This run uses the IHP SG13G2 PDK with a modified .lib file. The gates' delay, capacitance and power values were changed, so the results differ from those of the original IHP SG13G2. The other PDK files (.lef, .gds, wire RC) are unchanged.

--- src/rtl/axi4lite_pkg.sv ---
// Shared definitions for the AXI4-lite master controller.
//   ADDRWIDTH / DATAWIDTH : default bus widths (DATAWIDTH must be 32 or 64)
//   resp_t                : AXI response encodings
//   wr_state_t            : write FSM states
//   rd_state_t            : read FSM states
package axi4lite_pkg;

    localparam int ADDRWIDTH = 32;
    localparam int DATAWIDTH = 32;

    typedef enum logic [1:0] {
        OKAY   = 2'b00,
        EXOKAY = 2'b01,
        SLVERR = 2'b10,
        DECERR = 2'b11
    } resp_t;

    typedef enum logic [1:0] {
        W_IDLE,
        W_SEND,
        W_RESP
    } wr_state_t;

    typedef enum logic [1:0] {
        R_IDLE,
        R_ADDR,
        R_DATA
    } rd_state_t;

endpackage

--- src/rtl/axi4lite_rd_ctrl.sv ---
// Read side of the AXI4-lite master: read FSM plus the AR and R channels.
// Ports:
//   clk, rst              : clock, synchronous active-high reset
//   rd_en, rd_addr        : read request, sampled only while rd_busy is low
//   rd_busy, rd_done      : FSM not idle / one-cycle completion pulse
//   rd_data, rd_resp      : RDATA/RRESP captured at the R handshake
//   araddr/arvalid/arprot : read address channel outputs, arready input
//   rdata/rresp/rvalid    : read data channel inputs, rready output
// Every output comes straight from a register.
module axi4lite_rd_ctrl
    import axi4lite_pkg::*;
#(
    parameter int ADDRWIDTH = axi4lite_pkg::ADDRWIDTH,
    parameter int DATAWIDTH = axi4lite_pkg::DATAWIDTH
) (
    input  logic                 clk,
    input  logic                 rst,
    input  logic                 rd_en,
    input  logic [ADDRWIDTH-1:0] rd_addr,
    output logic                 rd_busy,
    output logic                 rd_done,
    output logic [DATAWIDTH-1:0] rd_data,
    output logic [1:0]           rd_resp,
    output logic [ADDRWIDTH-1:0] araddr,
    output logic                 arvalid,
    output logic [2:0]           arprot,
    input  logic                 arready,
    input  logic [DATAWIDTH-1:0] rdata,
    input  logic [1:0]           rresp,
    input  logic                 rvalid,
    output logic                 rready
);

    rd_state_t            state_reg, state_next;
    logic [ADDRWIDTH-1:0] araddr_reg, araddr_next;
    logic                 arvalid_reg, arvalid_next;
    logic                 rready_reg, rready_next;
    logic                 busy_reg, busy_next;
    logic                 done_reg, done_next;
    logic [DATAWIDTH-1:0] rd_data_reg, rd_data_next;
    resp_t                rd_resp_reg, rd_resp_next;

    always_ff @(posedge clk) begin
        if (rst) begin
            state_reg   <= R_IDLE;
            araddr_reg  <= '0;
            arvalid_reg <= 1'b0;
            rready_reg  <= 1'b0;
            busy_reg    <= 1'b0;
            done_reg    <= 1'b0;
            rd_data_reg <= '0;
            rd_resp_reg <= OKAY;
        end else begin
            state_reg   <= state_next;
            araddr_reg  <= araddr_next;
            arvalid_reg <= arvalid_next;
            rready_reg  <= rready_next;
            busy_reg    <= busy_next;
            done_reg    <= done_next;
            rd_data_reg <= rd_data_next;
            rd_resp_reg <= rd_resp_next;
        end
    end

    always_comb begin
        state_next   = state_reg;
        araddr_next  = araddr_reg;
        arvalid_next = arvalid_reg;
        rready_next  = rready_reg;
        busy_next    = busy_reg;
        done_next    = 1'b0;
        rd_data_next = rd_data_reg;
        rd_resp_next = rd_resp_reg;
        case (state_reg)
            R_IDLE: begin
                if (rd_en) begin
                    araddr_next  = rd_addr;
                    arvalid_next = 1'b1;
                    busy_next    = 1'b1;
                    state_next   = R_ADDR;
                end
            end
            R_ADDR: begin
                // RREADY is only raised once the address has been taken, so
                // the data phase can never precede its own address phase.
                if (arvalid_reg && arready) begin
                    arvalid_next = 1'b0;
                    rready_next  = 1'b1;
                    state_next   = R_DATA;
                end
            end
            R_DATA: begin
                if (rvalid && rready_reg) begin
                    rd_data_next = rdata;
                    rd_resp_next = resp_t'(rresp);
                    rready_next  = 1'b0;
                    done_next    = 1'b1;
                    busy_next    = 1'b0;
                    state_next   = R_IDLE;
                end
            end
            default: state_next = R_IDLE;
        endcase
    end

    assign araddr  = araddr_reg;
    assign arvalid = arvalid_reg;
    assign arprot  = 3'b000;
    assign rready  = rready_reg;
    assign rd_busy = busy_reg;
    assign rd_done = done_reg;
    assign rd_data = rd_data_reg;
    assign rd_resp = rd_resp_reg;

endmodule

--- src/rtl/axi4lite_master_ctrl.sv ---
// AXI4-lite master controller: turns wr_en/rd_en request strobes into
// AW/W/B and AR/R channel handshakes. Read and write sides are independent.
// Ports:
//   clk, rst                          : clock, synchronous active-high reset
//   wr_en, Write_Address, Write_Data  : write request (ignored while wr_busy)
//   wr_busy, wr_done, wr_resp         : write status, done pulse, BRESP
//   rd_en, Read_Address               : read request (ignored while rd_busy)
//   rd_busy, rd_done, rd_data, rd_resp: read status, done pulse, RDATA/RRESP
//   AW*/W*/B*/AR*/R*                  : AXI4-lite master channel signals
// DATAWIDTH must be 32 or 64. WSTRB is tied to all ones: only full-word
// writes are issued.
module axi4lite_master_ctrl
    import axi4lite_pkg::*;
#(
    parameter int ADDRWIDTH = axi4lite_pkg::ADDRWIDTH,
    parameter int DATAWIDTH = axi4lite_pkg::DATAWIDTH
) (
    input  logic                   clk,
    input  logic                   rst,
    input  logic                   wr_en,
    input  logic [ADDRWIDTH-1:0]   Write_Address,
    input  logic [DATAWIDTH-1:0]   Write_Data,
    input  logic                   rd_en,
    input  logic [ADDRWIDTH-1:0]   Read_Address,
    output logic                   wr_busy,
    output logic                   wr_done,
    output logic [1:0]             wr_resp,
    output logic                   rd_busy,
    output logic                   rd_done,
    output logic [DATAWIDTH-1:0]   rd_data,
    output logic [1:0]             rd_resp,
    output logic [ADDRWIDTH-1:0]   AWADDR,
    output logic                   AWVALID,
    output logic [2:0]             AWPROT,
    input  logic                   AWREADY,
    output logic [DATAWIDTH-1:0]   WDATA,
    output logic [DATAWIDTH/8-1:0] WSTRB,
    output logic                   WVALID,
    input  logic                   WREADY,
    input  logic [1:0]             BRESP,
    input  logic                   BVALID,
    output logic                   BREADY,
    output logic [ADDRWIDTH-1:0]   ARADDR,
    output logic                   ARVALID,
    output logic [2:0]             ARPROT,
    input  logic                   ARREADY,
    input  logic [DATAWIDTH-1:0]   RDATA,
    input  logic [1:0]             RRESP,
    input  logic                   RVALID,
    output logic                   RREADY
);

    localparam int STRB_W = DATAWIDTH / 8;

    wr_state_t            wr_state_reg, wr_state_next;
    logic [ADDRWIDTH-1:0] awaddr_reg, awaddr_next;
    logic [DATAWIDTH-1:0] wdata_reg, wdata_next;
    logic                 awvalid_reg, awvalid_next;
    logic                 wvalid_reg, wvalid_next;
    logic                 bready_reg, bready_next;
    logic                 aw_done_reg, aw_done_next;
    logic                 w_done_reg, w_done_next;
    logic                 wr_busy_reg, wr_busy_next;
    logic                 wr_done_reg, wr_done_next;
    resp_t                wr_resp_reg, wr_resp_next;
    logic                 aw_hs, w_hs;

    assign aw_hs = awvalid_reg && AWREADY;
    assign w_hs  = wvalid_reg && WREADY;

    always_ff @(posedge clk) begin
        if (rst) begin
            wr_state_reg <= W_IDLE;
            awaddr_reg   <= '0;
            wdata_reg    <= '0;
            awvalid_reg  <= 1'b0;
            wvalid_reg   <= 1'b0;
            bready_reg   <= 1'b0;
            aw_done_reg  <= 1'b0;
            w_done_reg   <= 1'b0;
            wr_busy_reg  <= 1'b0;
            wr_done_reg  <= 1'b0;
            wr_resp_reg  <= OKAY;
        end else begin
            wr_state_reg <= wr_state_next;
            awaddr_reg   <= awaddr_next;
            wdata_reg    <= wdata_next;
            awvalid_reg  <= awvalid_next;
            wvalid_reg   <= wvalid_next;
            bready_reg   <= bready_next;
            aw_done_reg  <= aw_done_next;
            w_done_reg   <= w_done_next;
            wr_busy_reg  <= wr_busy_next;
            wr_done_reg  <= wr_done_next;
            wr_resp_reg  <= wr_resp_next;
        end
    end

    always_comb begin
        wr_state_next = wr_state_reg;
        awaddr_next   = awaddr_reg;
        wdata_next    = wdata_reg;
        awvalid_next  = awvalid_reg;
        wvalid_next   = wvalid_reg;
        bready_next   = bready_reg;
        aw_done_next  = aw_done_reg;
        w_done_next   = w_done_reg;
        wr_busy_next  = wr_busy_reg;
        wr_done_next  = 1'b0;
        wr_resp_next  = wr_resp_reg;
        case (wr_state_reg)
            W_IDLE: begin
                if (wr_en) begin
                    awaddr_next   = Write_Address;
                    wdata_next    = Write_Data;
                    awvalid_next  = 1'b1;
                    wvalid_next   = 1'b1;
                    aw_done_next  = 1'b0;
                    w_done_next   = 1'b0;
                    wr_busy_next  = 1'b1;
                    wr_state_next = W_SEND;
                end
            end
            W_SEND: begin
                // AW and W finish independently; the flags remember which one
                // has already handshaked so either order (or both at once) works.
                if (aw_hs) begin
                    awvalid_next = 1'b0;
                    aw_done_next = 1'b1;
                end
                if (w_hs) begin
                    wvalid_next = 1'b0;
                    w_done_next = 1'b1;
                end
                if ((aw_done_reg || aw_hs) && (w_done_reg || w_hs)) begin
                    bready_next   = 1'b1;
                    wr_state_next = W_RESP;
                end
            end
            W_RESP: begin
                if (BVALID && bready_reg) begin
                    wr_resp_next  = resp_t'(BRESP);
                    bready_next   = 1'b0;
                    wr_done_next  = 1'b1;
                    wr_busy_next  = 1'b0;
                    wr_state_next = W_IDLE;
                end
            end
            default: wr_state_next = W_IDLE;
        endcase
    end

    assign AWADDR  = awaddr_reg;
    assign AWVALID = awvalid_reg;
    assign AWPROT  = 3'b000;
    assign WDATA   = wdata_reg;
    assign WVALID  = wvalid_reg;
    assign BREADY  = bready_reg;
    assign wr_busy = wr_busy_reg;
    assign wr_done = wr_done_reg;
    assign wr_resp = wr_resp_reg;

    genvar gi;
    generate
        for (gi = 0; gi < STRB_W; gi++) begin : g_wstrb
            assign WSTRB[gi] = 1'b1;
        end
    endgenerate

    axi4lite_rd_ctrl #(
        .ADDRWIDTH (ADDRWIDTH),
        .DATAWIDTH (DATAWIDTH)
    ) u_rd_ctrl (
        .clk     (clk),
        .rst     (rst),
        .rd_en   (rd_en),
        .rd_addr (Read_Address),
        .rd_busy (rd_busy),
        .rd_done (rd_done),
        .rd_data (rd_data),
        .rd_resp (rd_resp),
        .araddr  (ARADDR),
        .arvalid (ARVALID),
        .arprot  (ARPROT),
        .arready (ARREADY),
        .rdata   (RDATA),
        .rresp   (RRESP),
        .rvalid  (RVALID),
        .rready  (RREADY)
    );

endmodule
--- config.mk ---
export PLATFORM = ihp-sg13g2
export DESIGN_NAME = axi4lite_master_ctrl
export DESIGN_NICKNAME = d
export VERILOG_FILES = /design/src/rtl/axi4lite_pkg.sv /design/src/rtl/axi4lite_rd_ctrl.sv /design/src/rtl/axi4lite_master_ctrl.sv
export SDC_FILE = /design/constraint.sdc
export NUM_CORES = 1
export LEC_CHECK = 0
export ABC_CLOCK_PERIOD_IN_PS = 800
export BUFFER_PORTS_ARGS = -buffer_cell sg13g2_buf_2
export CAP_MARGIN = 20
export CORE_MARGIN = 20
export CORE_UTILIZATION = 46
export CTS_CLUSTER_SIZE = 4
export DETAILED_ROUTE_END_ITERATION = 7
export GPL_TIMING_DRIVEN = 0
export LIB_FILES = /design/modified/sg13g2_stdcell_typ_1p20V_25C.lib
export PLACE_DENSITY = 0.77
export SYNTH_ARGS = -nofsm -noshare
export SYNTH_HDL_FRONTEND = slang
export SYNTH_SLANG_ARGS = --single-unit
--- constraint.sdc ---
create_clock -name clk -period 0.8 [get_ports clk]
set_input_delay 0.12 -clock clk [delete_from_list [all_inputs] [get_ports clk]]
set_output_delay 0.12 -clock clk [all_outputs]
set_load 0.02 [all_outputs]
--- ihp-sg13g2_excerpts/config.mk ---
# Excerpt of ihp-sg13g2/config.mk
# The design's config.mk overrides what is set with ?=.
export DONT_USE_CELLS += \
sg13g2_lgcp_1 \
sg13g2_sighold \
sg13g2_slgcp_1 \
sg13g2_dfrbp_2
export CORE_MARGIN ?= 17.5
export PLACE_DENSITY ?= 0.65
export MIN_ROUTING_LAYER    ?= Metal2
export MAX_ROUTING_LAYER    ?= Metal5
--- ihp-sg13g2_excerpts/tech.lef ---
# Excerpt of ihp-sg13g2/lef/sg13g2_tech.lef
LAYER Metal1
  TYPE ROUTING ;
  DIRECTION HORIZONTAL ;
  PITCH 0.42 ;
  WIDTH 0.16 ;
END Metal1
LAYER Metal2
  TYPE ROUTING ;
  DIRECTION VERTICAL ;
  PITCH 0.48 ;
  WIDTH 0.20 ;
END Metal2
LAYER Metal3
  TYPE ROUTING ;
  DIRECTION HORIZONTAL ;
  PITCH 0.42 ;
  WIDTH 0.20 ;
END Metal3
LAYER Metal4
  TYPE ROUTING ;
  DIRECTION VERTICAL ;
  PITCH 0.48 ;
  WIDTH 0.20 ;
END Metal4
LAYER Metal5
  TYPE ROUTING ;
  DIRECTION HORIZONTAL ;
  PITCH 0.42 ;
  WIDTH 0.20 ;
END Metal5
# Excerpt of ihp-sg13g2/lef/sg13g2_stdcell.lef
SITE CoreSite
  CLASS CORE ;
  SIZE 0.48 BY 3.78 ;
END CoreSite
--- ihp-sg13g2_excerpts/setRC.tcl ---
# Excerpt of ihp-sg13g2/setRC.tcl
# Resistance in kohm and capacitance in pF, per um of wire. Final timing uses extracted values instead.
set_layer_rc -layer Metal2 -resistance 2.53519E-03 -capacitance 1.69121E-04
set_layer_rc -layer Metal3 -resistance 1.54329E-03 -capacitance 1.82832E-04
set_layer_rc -layer Metal4 -resistance 6.31424E-04 -capacitance 1.66454E-04
set_layer_rc -layer Metal5 -resistance 6.84051E-04 -capacitance 8.57431E-05
set_wire_rc -signal -resistance 2.07259E-03 -capacitance 1.73072E-04
set_wire_rc -clock -resistance 2.48603E-03 -capacitance 1.44812E-04
--- ihp-sg13g2_excerpts/modified/cells.lib ---
/* modified .lib (not the original values) */
/* Excerpt of the modified library that the flow read. It holds, for a selection of cell families,
   the type with the most instances after synthesis. It also covers part of the worst setup path
   after synthesis. Some of that path's arcs have their delay table, with only the index points near
   the path's slews and loads. The other tables are samples, cut to their first index points.
   Everything else is left out. */
/* /design/modified/sg13g2_stdcell_typ_1p20V_25C.lib (modified) */
library (sg13g2_stdcell_typ_1p20V_25C) {
  delay_model : table_lookup;
  capacitive_load_unit (1,pf);
  leakage_power_unit : "1pW";
  time_unit : "1ns";
  voltage_unit : "1V";
  nom_voltage : 1.2;
  power_lut_template (POWER_7x7ds1) {
    variable_1 : input_transition_time;
    variable_2 : total_output_net_capacitance;
  }
  lu_table_template (TIMING_DELAY_7x7ds1) {
    variable_1 : input_net_transition;
    variable_2 : total_output_net_capacitance;
  }
  power_lut_template (passive_POWER_7x1ds1) {
    variable_1 : input_transition_time;
  }
  cell (sg13g2_a21oi_1) {
    area : 9.072;
    cell_leakage_power : 193.466;
    pin (Y) {
      direction : "output";
      function : "!((A1*A2)+B1)";
      max_capacitance : 0.3;
      timing () {
        related_pin : "A2";
        timing_sense : negative_unate;
        timing_type : combinational;
        cell_fall (TIMING_DELAY_7x7ds1) {
          index_1 ("0.0186, 0.0966, 0.174");
          index_2 ("0.001, 0.0234");
          values ( \
            "0.0371674, 0.117507", \
            "0.0616464, 0.149246", \
            "0.0777375, 0.176735" \
          );
        }
      }
      internal_power () {
        related_pin : "B1";
        rise_power (POWER_7x7ds1) {
          index_1 ("0.0186, 0.0966, 0.174");
          index_2 ("0.001, 0.0234, 0.039");
          values ( \
            "0.00213864, 0.00256534, 0.00252598", \
            "0.00208195, 0.00232801, 0.00237381", \
            "0.00222881, 0.00225501, 0.00231175" \
          );
        }
      }
    }
    pin (A1) {
      direction : "input";
      capacitance : 0.00265225;
      rise_capacitance : 0.00262761;
      fall_capacitance : 0.00267689;
    }
    pin (A2) {
      direction : "input";
      capacitance : 0.00268355;
      rise_capacitance : 0.00272432;
      fall_capacitance : 0.00264278;
    }
    pin (B1) {
      direction : "input";
      capacitance : 0.0025329;
      rise_capacitance : 0.00259494;
      fall_capacitance : 0.00247086;
    }
  }
  cell (sg13g2_and3_1) {
    area : 12.7008;
    cell_leakage_power : 190.661;
    pin (X) {
      direction : "output";
      function : "(A*B*C)";
      max_capacitance : 0.3;
      timing () {
        related_pin : "A";
        timing_sense : positive_unate;
        timing_type : combinational;
        cell_rise (TIMING_DELAY_7x7ds1) {
          index_1 ("0.0186, 0.0966");
          index_2 ("0.001, 0.0234");
          values ( \
            "0.0943954, 0.173783", \
            "0.127785, 0.207709" \
          );
        }
      }
    }
    pin (A) {
      direction : "input";
      capacitance : 0.00294144;
      rise_capacitance : 0.00293318;
      fall_capacitance : 0.00294968;
    }
    pin (B) {
      direction : "input";
      capacitance : 0.00291672;
      rise_capacitance : 0.00296557;
      fall_capacitance : 0.00286786;
    }
    pin (C) {
      direction : "input";
      capacitance : 0.00292608;
      rise_capacitance : 0.00298887;
      fall_capacitance : 0.00286329;
    }
  }
  cell (sg13g2_buf_16) {
    area : 45.36;
    pin (X) {
      direction : "output";
      function : "A";
      max_capacitance : 4.8;
      timing () {
        related_pin : "A";
        timing_sense : positive_unate;
        timing_type : combinational;
        cell_fall (TIMING_DELAY_7x7ds1) {
          index_1 ("0.0186, 0.0966");
          index_2 ("0.001, 0.3744");
          values ( \
            "0.0593355, 0.121786", \
            "0.0941476, 0.157815" \
          );
        }
      }
    }
    pin (A) {
      direction : "input";
      capacitance : 0.0208009;
      rise_capacitance : 0.0211497;
      fall_capacitance : 0.0204521;
    }
  }
  cell (sg13g2_buf_8) {
    area : 23.5872;
    cell_leakage_power : 741.178;
    pin (X) {
      direction : "output";
      function : "A";
      max_capacitance : 2.4;
    }
    pin (A) {
      direction : "input";
      capacitance : 0.0104503;
      rise_capacitance : 0.0106248;
      fall_capacitance : 0.0102757;
    }
  }
  cell (sg13g2_dfrbpq_1) {
    area : 48.9888;
    cell_leakage_power : 592.199;
    pin (Q) {
      direction : "output";
      function : "IQ";
      max_capacitance : 0.3;
      timing () {
        related_pin : "CLK";
        timing_sense : non_unate;
        timing_type : rising_edge;
        cell_fall (TIMING_DELAY_7x7ds1) {
          index_1 ("0.0186, 0.0966");
          index_2 ("0.001, 0.0234");
          values ( \
            "0.100285, 0.135927", \
            "0.124731, 0.160454" \
          );
        }
      }
    }
    pin (CLK) {
      direction : "input";
      capacitance : 0.00299125;
      rise_capacitance : 0.0032069;
      fall_capacitance : 0.00273967;
      internal_power () {
        rise_power (passive_POWER_7x1ds1) {
          index_1 ("0.0186, 0.0966");
          values ( \
            "0.00916884, 0.00884821" \
          );
        }
      }
    }
    pin (D) {
      direction : "input";
      capacitance : 0.00153319;
      rise_capacitance : 0.00152229;
      fall_capacitance : 0.0015441;
    }
    pin (RESET_B) {
      direction : "input";
      capacitance : 0.00549359;
      rise_capacitance : 0.00550432;
      fall_capacitance : 0.00548465;
    }
    ff (IQ,IQN) {
      clear : "RESET_B'";
      clocked_on : "CLK";
      next_state : "D";
    }
  }
  cell (sg13g2_inv_1) {
    area : 5.4432;
    cell_leakage_power : 91.9847;
    pin (Y) {
      direction : "output";
      function : "!(A)";
      max_capacitance : 0.3;
      timing () {
        related_pin : "A";
        timing_sense : negative_unate;
        timing_type : combinational;
        cell_rise (TIMING_DELAY_7x7ds1) {
          index_1 ("0.0186, 0.0966, 0.174");
          index_2 ("0.001, 0.0234, 0.039");
          values ( \
            "0.0162461, 0.0670686, 0.101228", \
            "0.0314684, 0.100629, 0.13615", \
            "0.0390728, 0.127214, 0.166877" \
          );
        }
      }
    }
    pin (A) {
      direction : "input";
      capacitance : 0.00240866;
      rise_capacitance : 0.00245213;
      fall_capacitance : 0.0023652;
    }
  }
  cell (sg13g2_nand2b_2) {
    area : 14.5152;
    pin (Y) {
      direction : "output";
      function : "!(!A_N*B)";
      max_capacitance : 0.6;
      timing () {
        related_pin : "A_N";
        timing_sense : positive_unate;
        timing_type : combinational;
        cell_fall (TIMING_DELAY_7x7ds1) {
          index_1 ("0.0186, 0.0966");
          index_2 ("0.001, 0.0468, 0.078");
          values ( \
            "0.074108, 0.165645, 0.224377", \
            "0.107701, 0.199435, 0.258243" \
          );
        }
      }
    }
    pin (A_N) {
      direction : "input";
      capacitance : 0.00237565;
      rise_capacitance : 0.00241066;
      fall_capacitance : 0.00234066;
    }
    pin (B) {
      direction : "input";
      capacitance : 0.00606491;
      rise_capacitance : 0.00616505;
      fall_capacitance : 0.00596478;
    }
  }
  cell (sg13g2_nand3_1) {
    area : 9.072;
    cell_leakage_power : 128.162;
    pin (Y) {
      direction : "output";
      function : "!(A*B*C)";
      max_capacitance : 0.3;
    }
    pin (A) {
      direction : "input";
      capacitance : 0.00311015;
      rise_capacitance : 0.003149;
      fall_capacitance : 0.0030713;
    }
    pin (B) {
      direction : "input";
      capacitance : 0.00325025;
      rise_capacitance : 0.0033641;
      fall_capacitance : 0.0031364;
    }
    pin (C) {
      direction : "input";
      capacitance : 0.0032175;
      rise_capacitance : 0.00334827;
      fall_capacitance : 0.00308674;
    }
  }
  cell (sg13g2_nor2b_2) {
    area : 12.7008;
    cell_leakage_power : 324.166;
    pin (Y) {
      direction : "output";
      function : "!(A+!B_N)";
      max_capacitance : 0.6;
      timing () {
        related_pin : "A";
        timing_sense : negative_unate;
        timing_type : combinational;
        cell_rise (TIMING_DELAY_7x7ds1) {
          index_1 ("0.0186, 0.0966, 0.174");
          index_2 ("0.001, 0.0468");
          values ( \
            "0.0304147, 0.165249", \
            "0.0507922, 0.200221", \
            "0.0610862, 0.233464" \
          );
        }
      }
    }
    pin (A) {
      direction : "input";
      capacitance : 0.00493434;
      rise_capacitance : 0.00507034;
      fall_capacitance : 0.00479834;
    }
    pin (B_N) {
      direction : "input";
      capacitance : 0.00233201;
      rise_capacitance : 0.00237077;
      fall_capacitance : 0.00229325;
    }
  }
  cell (sg13g2_o21ai_1) {
    area : 9.072;
    cell_leakage_power : 130.439;
    pin (Y) {
      direction : "output";
      function : "!((A1+A2)*B1)";
      max_capacitance : 0.3;
      timing () {
        related_pin : "A2";
        timing_sense : negative_unate;
        timing_type : combinational;
        cell_rise (TIMING_DELAY_7x7ds1) {
          index_1 ("0.0186, 0.0966");
          index_2 ("0.001, 0.0234, 0.039");
          values ( \
            "0.0619928, 0.229346, 0.34316", \
            "0.0931712, 0.267112, 0.381299" \
          );
        }
      }
      internal_power () {
        related_pin : "B1";
        rise_power (POWER_7x7ds1) {
          index_1 ("0.0186, 0.0966, 0.174");
          index_2 ("0.001, 0.0234");
          values ( \
            "0.00208863, 0.002722", \
            "0.00189948, 0.00243091", \
            "0.00208235, 0.00225251" \
          );
        }
      }
    }
    pin (A1) {
      direction : "input";
      capacitance : 0.00414701;
      rise_capacitance : 0.00426094;
      fall_capacitance : 0.00403307;
    }
    pin (A2) {
      direction : "input";
      capacitance : 0.00410894;
      rise_capacitance : 0.00433887;
      fall_capacitance : 0.003879;
    }
    pin (B1) {
      direction : "input";
      capacitance : 0.00394784;
      rise_capacitance : 0.00405853;
      fall_capacitance : 0.00383716;
    }
  }
  cell (sg13g2_or2_1) {
    area : 9.072;
    cell_leakage_power : 104.554;
    pin (X) {
      direction : "output";
      function : "(A+B)";
      max_capacitance : 0.3;
      timing () {
        related_pin : "A";
        timing_sense : positive_unate;
        timing_type : combinational;
        cell_rise (TIMING_DELAY_7x7ds1) {
          index_1 ("0.0186, 0.0966");
          index_2 ("0.001, 0.0234");
          values ( \
            "0.0377657, 0.0819685", \
            "0.0626654, 0.107219" \
          );
        }
      }
    }
    pin (A) {
      direction : "input";
      capacitance : 0.00232062;
      rise_capacitance : 0.00231174;
      fall_capacitance : 0.0023295;
    }
    pin (B) {
      direction : "input";
      capacitance : 0.00215929;
      rise_capacitance : 0.00220802;
      fall_capacitance : 0.00211055;
    }
  }
  cell (sg13g2_tiehi) {
    area : 7.2576;
    cell_leakage_power : 81.2925;
    pin (L_HI) {
      direction : "output";
      function : "1";
    }
  }
}
(results with the modified .lib)
Cells and area after synthesis, for the excerpt's cell types
{"cell_type": "dfrbpq_1", "n": 147, "total_area_um2": 7201.4}
{"cell_type": "a21oi_1", "n": 145, "total_area_um2": 1315.4}
{"cell_type": "o21ai_1", "n": 142, "total_area_um2": 1288.2}
{"cell_type": "nand3_1", "n": 132, "total_area_um2": 1197.5}
{"cell_type": "buf_8", "n": 31, "total_area_um2": 731.2}
{"cell_type": "buf_16", "n": 8, "total_area_um2": 362.9}
{"cell_type": "inv_1", "n": 5, "total_area_um2": 27.2}
{"cell_type": "nor2b_2", "n": 3, "total_area_um2": 38.1}
{"cell_type": "nand2b_2", "n": 1, "total_area_um2": 14.5}
{"cell_type": "and3_1", "n": 1, "total_area_um2": 12.7}
{"cell_type": "or2_1", "n": 1, "total_area_um2": 9.1}
{"cell_type": "tiehi", "n": 1, "total_area_um2": 7.3}
{"cell_type": "types not in the excerpt (16)", "n": 76, "total_area_um2": 691.3}
{"cell_type": "total", "n": 693, "total_area_um2": 12896.8}

Worst setup path after synthesis, arc by arc
No wires, ideal clock.
{"block": "synth_path_start", "path_kind": "flip-flop to flip-flop", "launch_clock_arrival_ns": 0.0000}
{"cell_type": "dfrbpq_1", "pins": "CLK->Q", "edge_in_out": "rise->fall", "input_slew_ns": 0.0000, "fanout": 1, "output_load_pF": 0.0103, "arc_delay_ns": 0.1092}
{"cell_type": "buf_8", "pins": "A->X", "edge_in_out": "fall->fall", "input_slew_ns": 0.0267, "fanout": 8, "output_load_pF": 0.0253, "arc_delay_ns": 0.0709}
{"cell_type": "nand2b_2", "pins": "A_N->Y", "edge_in_out": "fall->fall", "input_slew_ns": 0.0238, "fanout": 1, "output_load_pF": 0.0103, "arc_delay_ns": 0.0949}
{"cell_type": "buf_8", "pins": "A->X", "edge_in_out": "fall->fall", "input_slew_ns": 0.0407, "fanout": 5, "output_load_pF": 0.0691, "arc_delay_ns": 0.0918}
{"cell_type": "buf_16", "pins": "A->X", "edge_in_out": "fall->fall", "input_slew_ns": 0.0391, "fanout": 10, "output_load_pF": 0.0388, "arc_delay_ns": 0.0749}
{"cell_type": "o21ai_1", "pins": "A2->Y", "edge_in_out": "fall->rise", "input_slew_ns": 0.0225, "fanout": 1, "output_load_pF": 0.0027, "arc_delay_ns": 0.0764}
{"cell_type": "a21oi_1", "pins": "A2->Y", "edge_in_out": "rise->fall", "input_slew_ns": 0.0691, "fanout": 1, "output_load_pF": 0.0015, "arc_delay_ns": 0.0551}
{"block": "synth_path_end", "arrival_time_ns": 0.5732, "t_required_ns": 0.7204, "path_slack_ns": 0.1472}

(results with the modified .lib)
==> results.md <==
* Clock latency on the worst-skew pair at 0.38 ns
* Post-synth top cells: dfrbpq_1 (147), a21oi_1 (145), o21ai_1 (142)
* Startpoint types: flop
* Pwr Density at 1023 nW/um2
* Relative slew slack at 88.30%
* Min-delay worst type: in2reg
* Global Route Usage Sum at 13.46%
* Worst Path Arrival at 1.18 ns
* Routed Antenna Nets at 0
* Reg2reg end: u_rd_ctrl.araddr[3]$_SDFFE_PP0P_
* Worst-Margin Slew at 0.2933 ns
* Fin crit period at 0.8945 ns
* Clk root buf: buf_8
* Routed via count at 8833
* Hold Fails Final Rpt at 0
* Number of synthesized register bits at 147
* Clock tree buffer depth at 3
* Routed WL at 49350 um
* Router iterations before antenna repair at 5
* Starting Density at 47.50%
* Nets at 1563
* Sequential share of the synthesized area at 55.84%
* Vias in the first global route at 8328
* GRT overflow at 0
* Post-synthesis cell count at 693
* Finished Layout Cells at 1433
* Max Fanout on Critical Path at 8
* RSZ-0062 raised after global routing: yes
* Failing checks: max-fanout violations, negative setup slack
* CTS H-Tree Depth at 5
* Req. time, crit path at 1.09 ns
* Final setup vio count at 17
* Worst setup endpoint: u_rd_ctrl.araddr[3]$_SDFFE_PP0P_
* Crit. Startpoint: u_rd_ctrl.state_reg[1]$_SDFFE_PP0P_
* Register-to-Register Path Depth at 7
* Initial antenna violation count at 0
* Worst-path clk slew at 0.03 ns
* Synth Flop Type: dfrbpq_1
* Worst VDD drop at 0.01203 V
* Hold wc startpoint: rst
* Core Footprint at 27150 um2
* F_max at 1118 MHz
* Routed length per instance at 34.44 um
* # IOs at 292
* Status: finished, violations left
* N_taps at 0
* R2R Setup Slk at -0.09 ns
* Die footprint at 43030 um2
* Skew final at 0.004415 ns
* Clock Sink Count at 147
* CTS tree: done
* Largest net degree at the start of global routing at 17
* Share of cells above drive strength 1 at 32.73%
* Endpoint class of the critical path: flop
* Area contributors post-synth: dfrbpq_1 (56%), a21oi_1 (10%), o21ai_1 (10%)
* Syn avg cell area at 18.61 um2
* Mapped Area at 12900 um2
* Syn. warnings at 1
* Max-fanout violation count at 1
* Syn-to-layout area delta at 71.68%
* DR vias/cell at 6.164
* WS Path Type: reg2reg
* Slew Limit Fails at 0
* Pleak at 717.0 nW
* Global-route wire length before repair at 64020 um
* Top cell type's share of synthesized area at 55.84%
* Row count at 43
* Distinct cell type count after synthesis at 28
* Drt drc at 0
* Chip Width at 207.4 um
* Dpl cells at 1199
* Yosys top cell by area: dfrbpq_1
* Final WS setup at -0.09452 ns
* Num CTS Buffers at 49
* Area of placed instances at 17080 um2
* Dpl hpwl at 28390 um
* Most common cell in the netlist: dfrbpq_1
* Worst reg2reg path startpoint: u_rd_ctrl.state_reg[1]$_SDFFE_PP0P_
* Antenna Cells at 0
* I/O Buffers at 280
* Die height at 207.4 um
* Period utilization at 111.8%
* Max-cap viol count at 0
* Final Cell Area at 22140 um2
* Final Wtd Congestion at 0.6005
* DR iter-0 viols at 822
==> metrics by stage <==
stage / setup TNS [ns] / power, mW / setup WS (ns) / util, % / hold slack [ns]
floorplan: 0 / 10.02 / 0.1472 / - / 0.1994
global placement: -0.03860 / 10.81 / -0.01061 / 61.00 / 0.2130
detailed placement: -46.43 / 10.97 / -0.6050 / 62.90 / 0.2150
CTS: -0.01613 / 22.19 / -0.01613 / 78.96 / 0.04569
global route: -2.005 / 23.16 / -0.1188 / 81.55 / 0.07967
finish: -0.4757 / 22.65 / -0.09452 / 81.55 / 0.07974
==> area by class of cell <==
| type | count | area [um2] |
|---|---|---|
| buffer | 83 | 1551 |
| clock buffer | 62 | 1622 |
| fill | 889 | 5010 |
| inverter | 6 | 38.10 |
| multi-input combinational | 450 | 4169 |
| sequential | 147 | 7209 |
| tie | 157 | 1139 |
| timing repair buffer | 528 | 6412 |
==> repair_timing <==
| action | in CTS | in global routing |
|---|---|---|
| cloned | 0 | 0 |
| resized for setup | 86 | 65 |
| endpoints found under the hold margin | 142 | 0 |
| hold buffers | 142 | 0 |
| pin swaps | 15 | 42 |
| endpoints found under the setup margin | 133 | 112 |
| setup buffers | 9 | 27 |
==> routing by layer <==
metal	wire length [um]	up-vias	track usage [%]	share of wire (%)
Metal4	4365	10	1.274	8.8
Metal3	19720	636	19.83	40
Metal2	25210	4275	34.55	51
Metal1	-	3912	-	-
Metal5	48	-	0	0.097
==> power breakdown <==
group | total (mW) | switching, mW | internal (mW)
Clock | 10.7 | 3.09 | 7.57
Sequential | 8.76 | 0.158 | 8.60
Combinational | 3.24 | 1.47 | 1.77
Total | 22.7 | 4.71 | 17.9
==> kinds of logic after synthesis <==
| kind of cell | after synthesis | share of synthesized area, % |
|---|---|---|
| DFF | 147 | 55.84 |
| buffers and inverters | 94 | 12.24 |
| AOI/OAI and AO/OA | 288 | 20.29 |
| and+or+nand+nor | 162 | 11.52 |
| other | 2 | 0.1125 |
==> how the worst min path moves through the flow <==
stage / end / slack (ns) / cells past startpoint
final: u_rd_ctrl.arvalid$_SDFFE_PP0P_ / 0.08 / 4
after global routing: u_rd_ctrl.arvalid$_SDFFE_PP0P_ / 0.08 / 4
after CTS: u_rd_ctrl.rd_data[7]$_SDFFE_PP0P_ / 0.05 / 4
after global placement: w_done_reg$_SDFFE_PP0P_ / 0.21 / 2
after floorplan: aw_done_reg$_SDFFE_PP0P_ / 0.20 / 2
after detailed placement: u_rd_ctrl.araddr[3]$_SDFFE_PP0P_ / 0.21 / 2
==> critical path: stages, from the launching register on <==
cell and delay [ns]:
dfrbpq_2 0.14, nand2b_2 0.11, buf_8 0.10, buf_16 0.08, buf_16 0.07, buf_1 0.07
o21ai_1 0.14, a21oi_1 0.10
==> cells in the final DEF (no fill, tap or decap), types with 5 or more instances in the layout <==
cell / count
buf_2: 316
a21oi_2: 10
dlygate4sd3_1: 142
inv_1: 5
nand2_1: 6
buf_4: 8
tielo: 6
buf_1: 86
a21oi_1: 135
buf_16: 37
dfrbpq_1: 143
buf_8: 84
tiehi: 151
nand3_1: 132
o21ai_1: 142
Note: power is estimated with default switching activity, not from simulation.
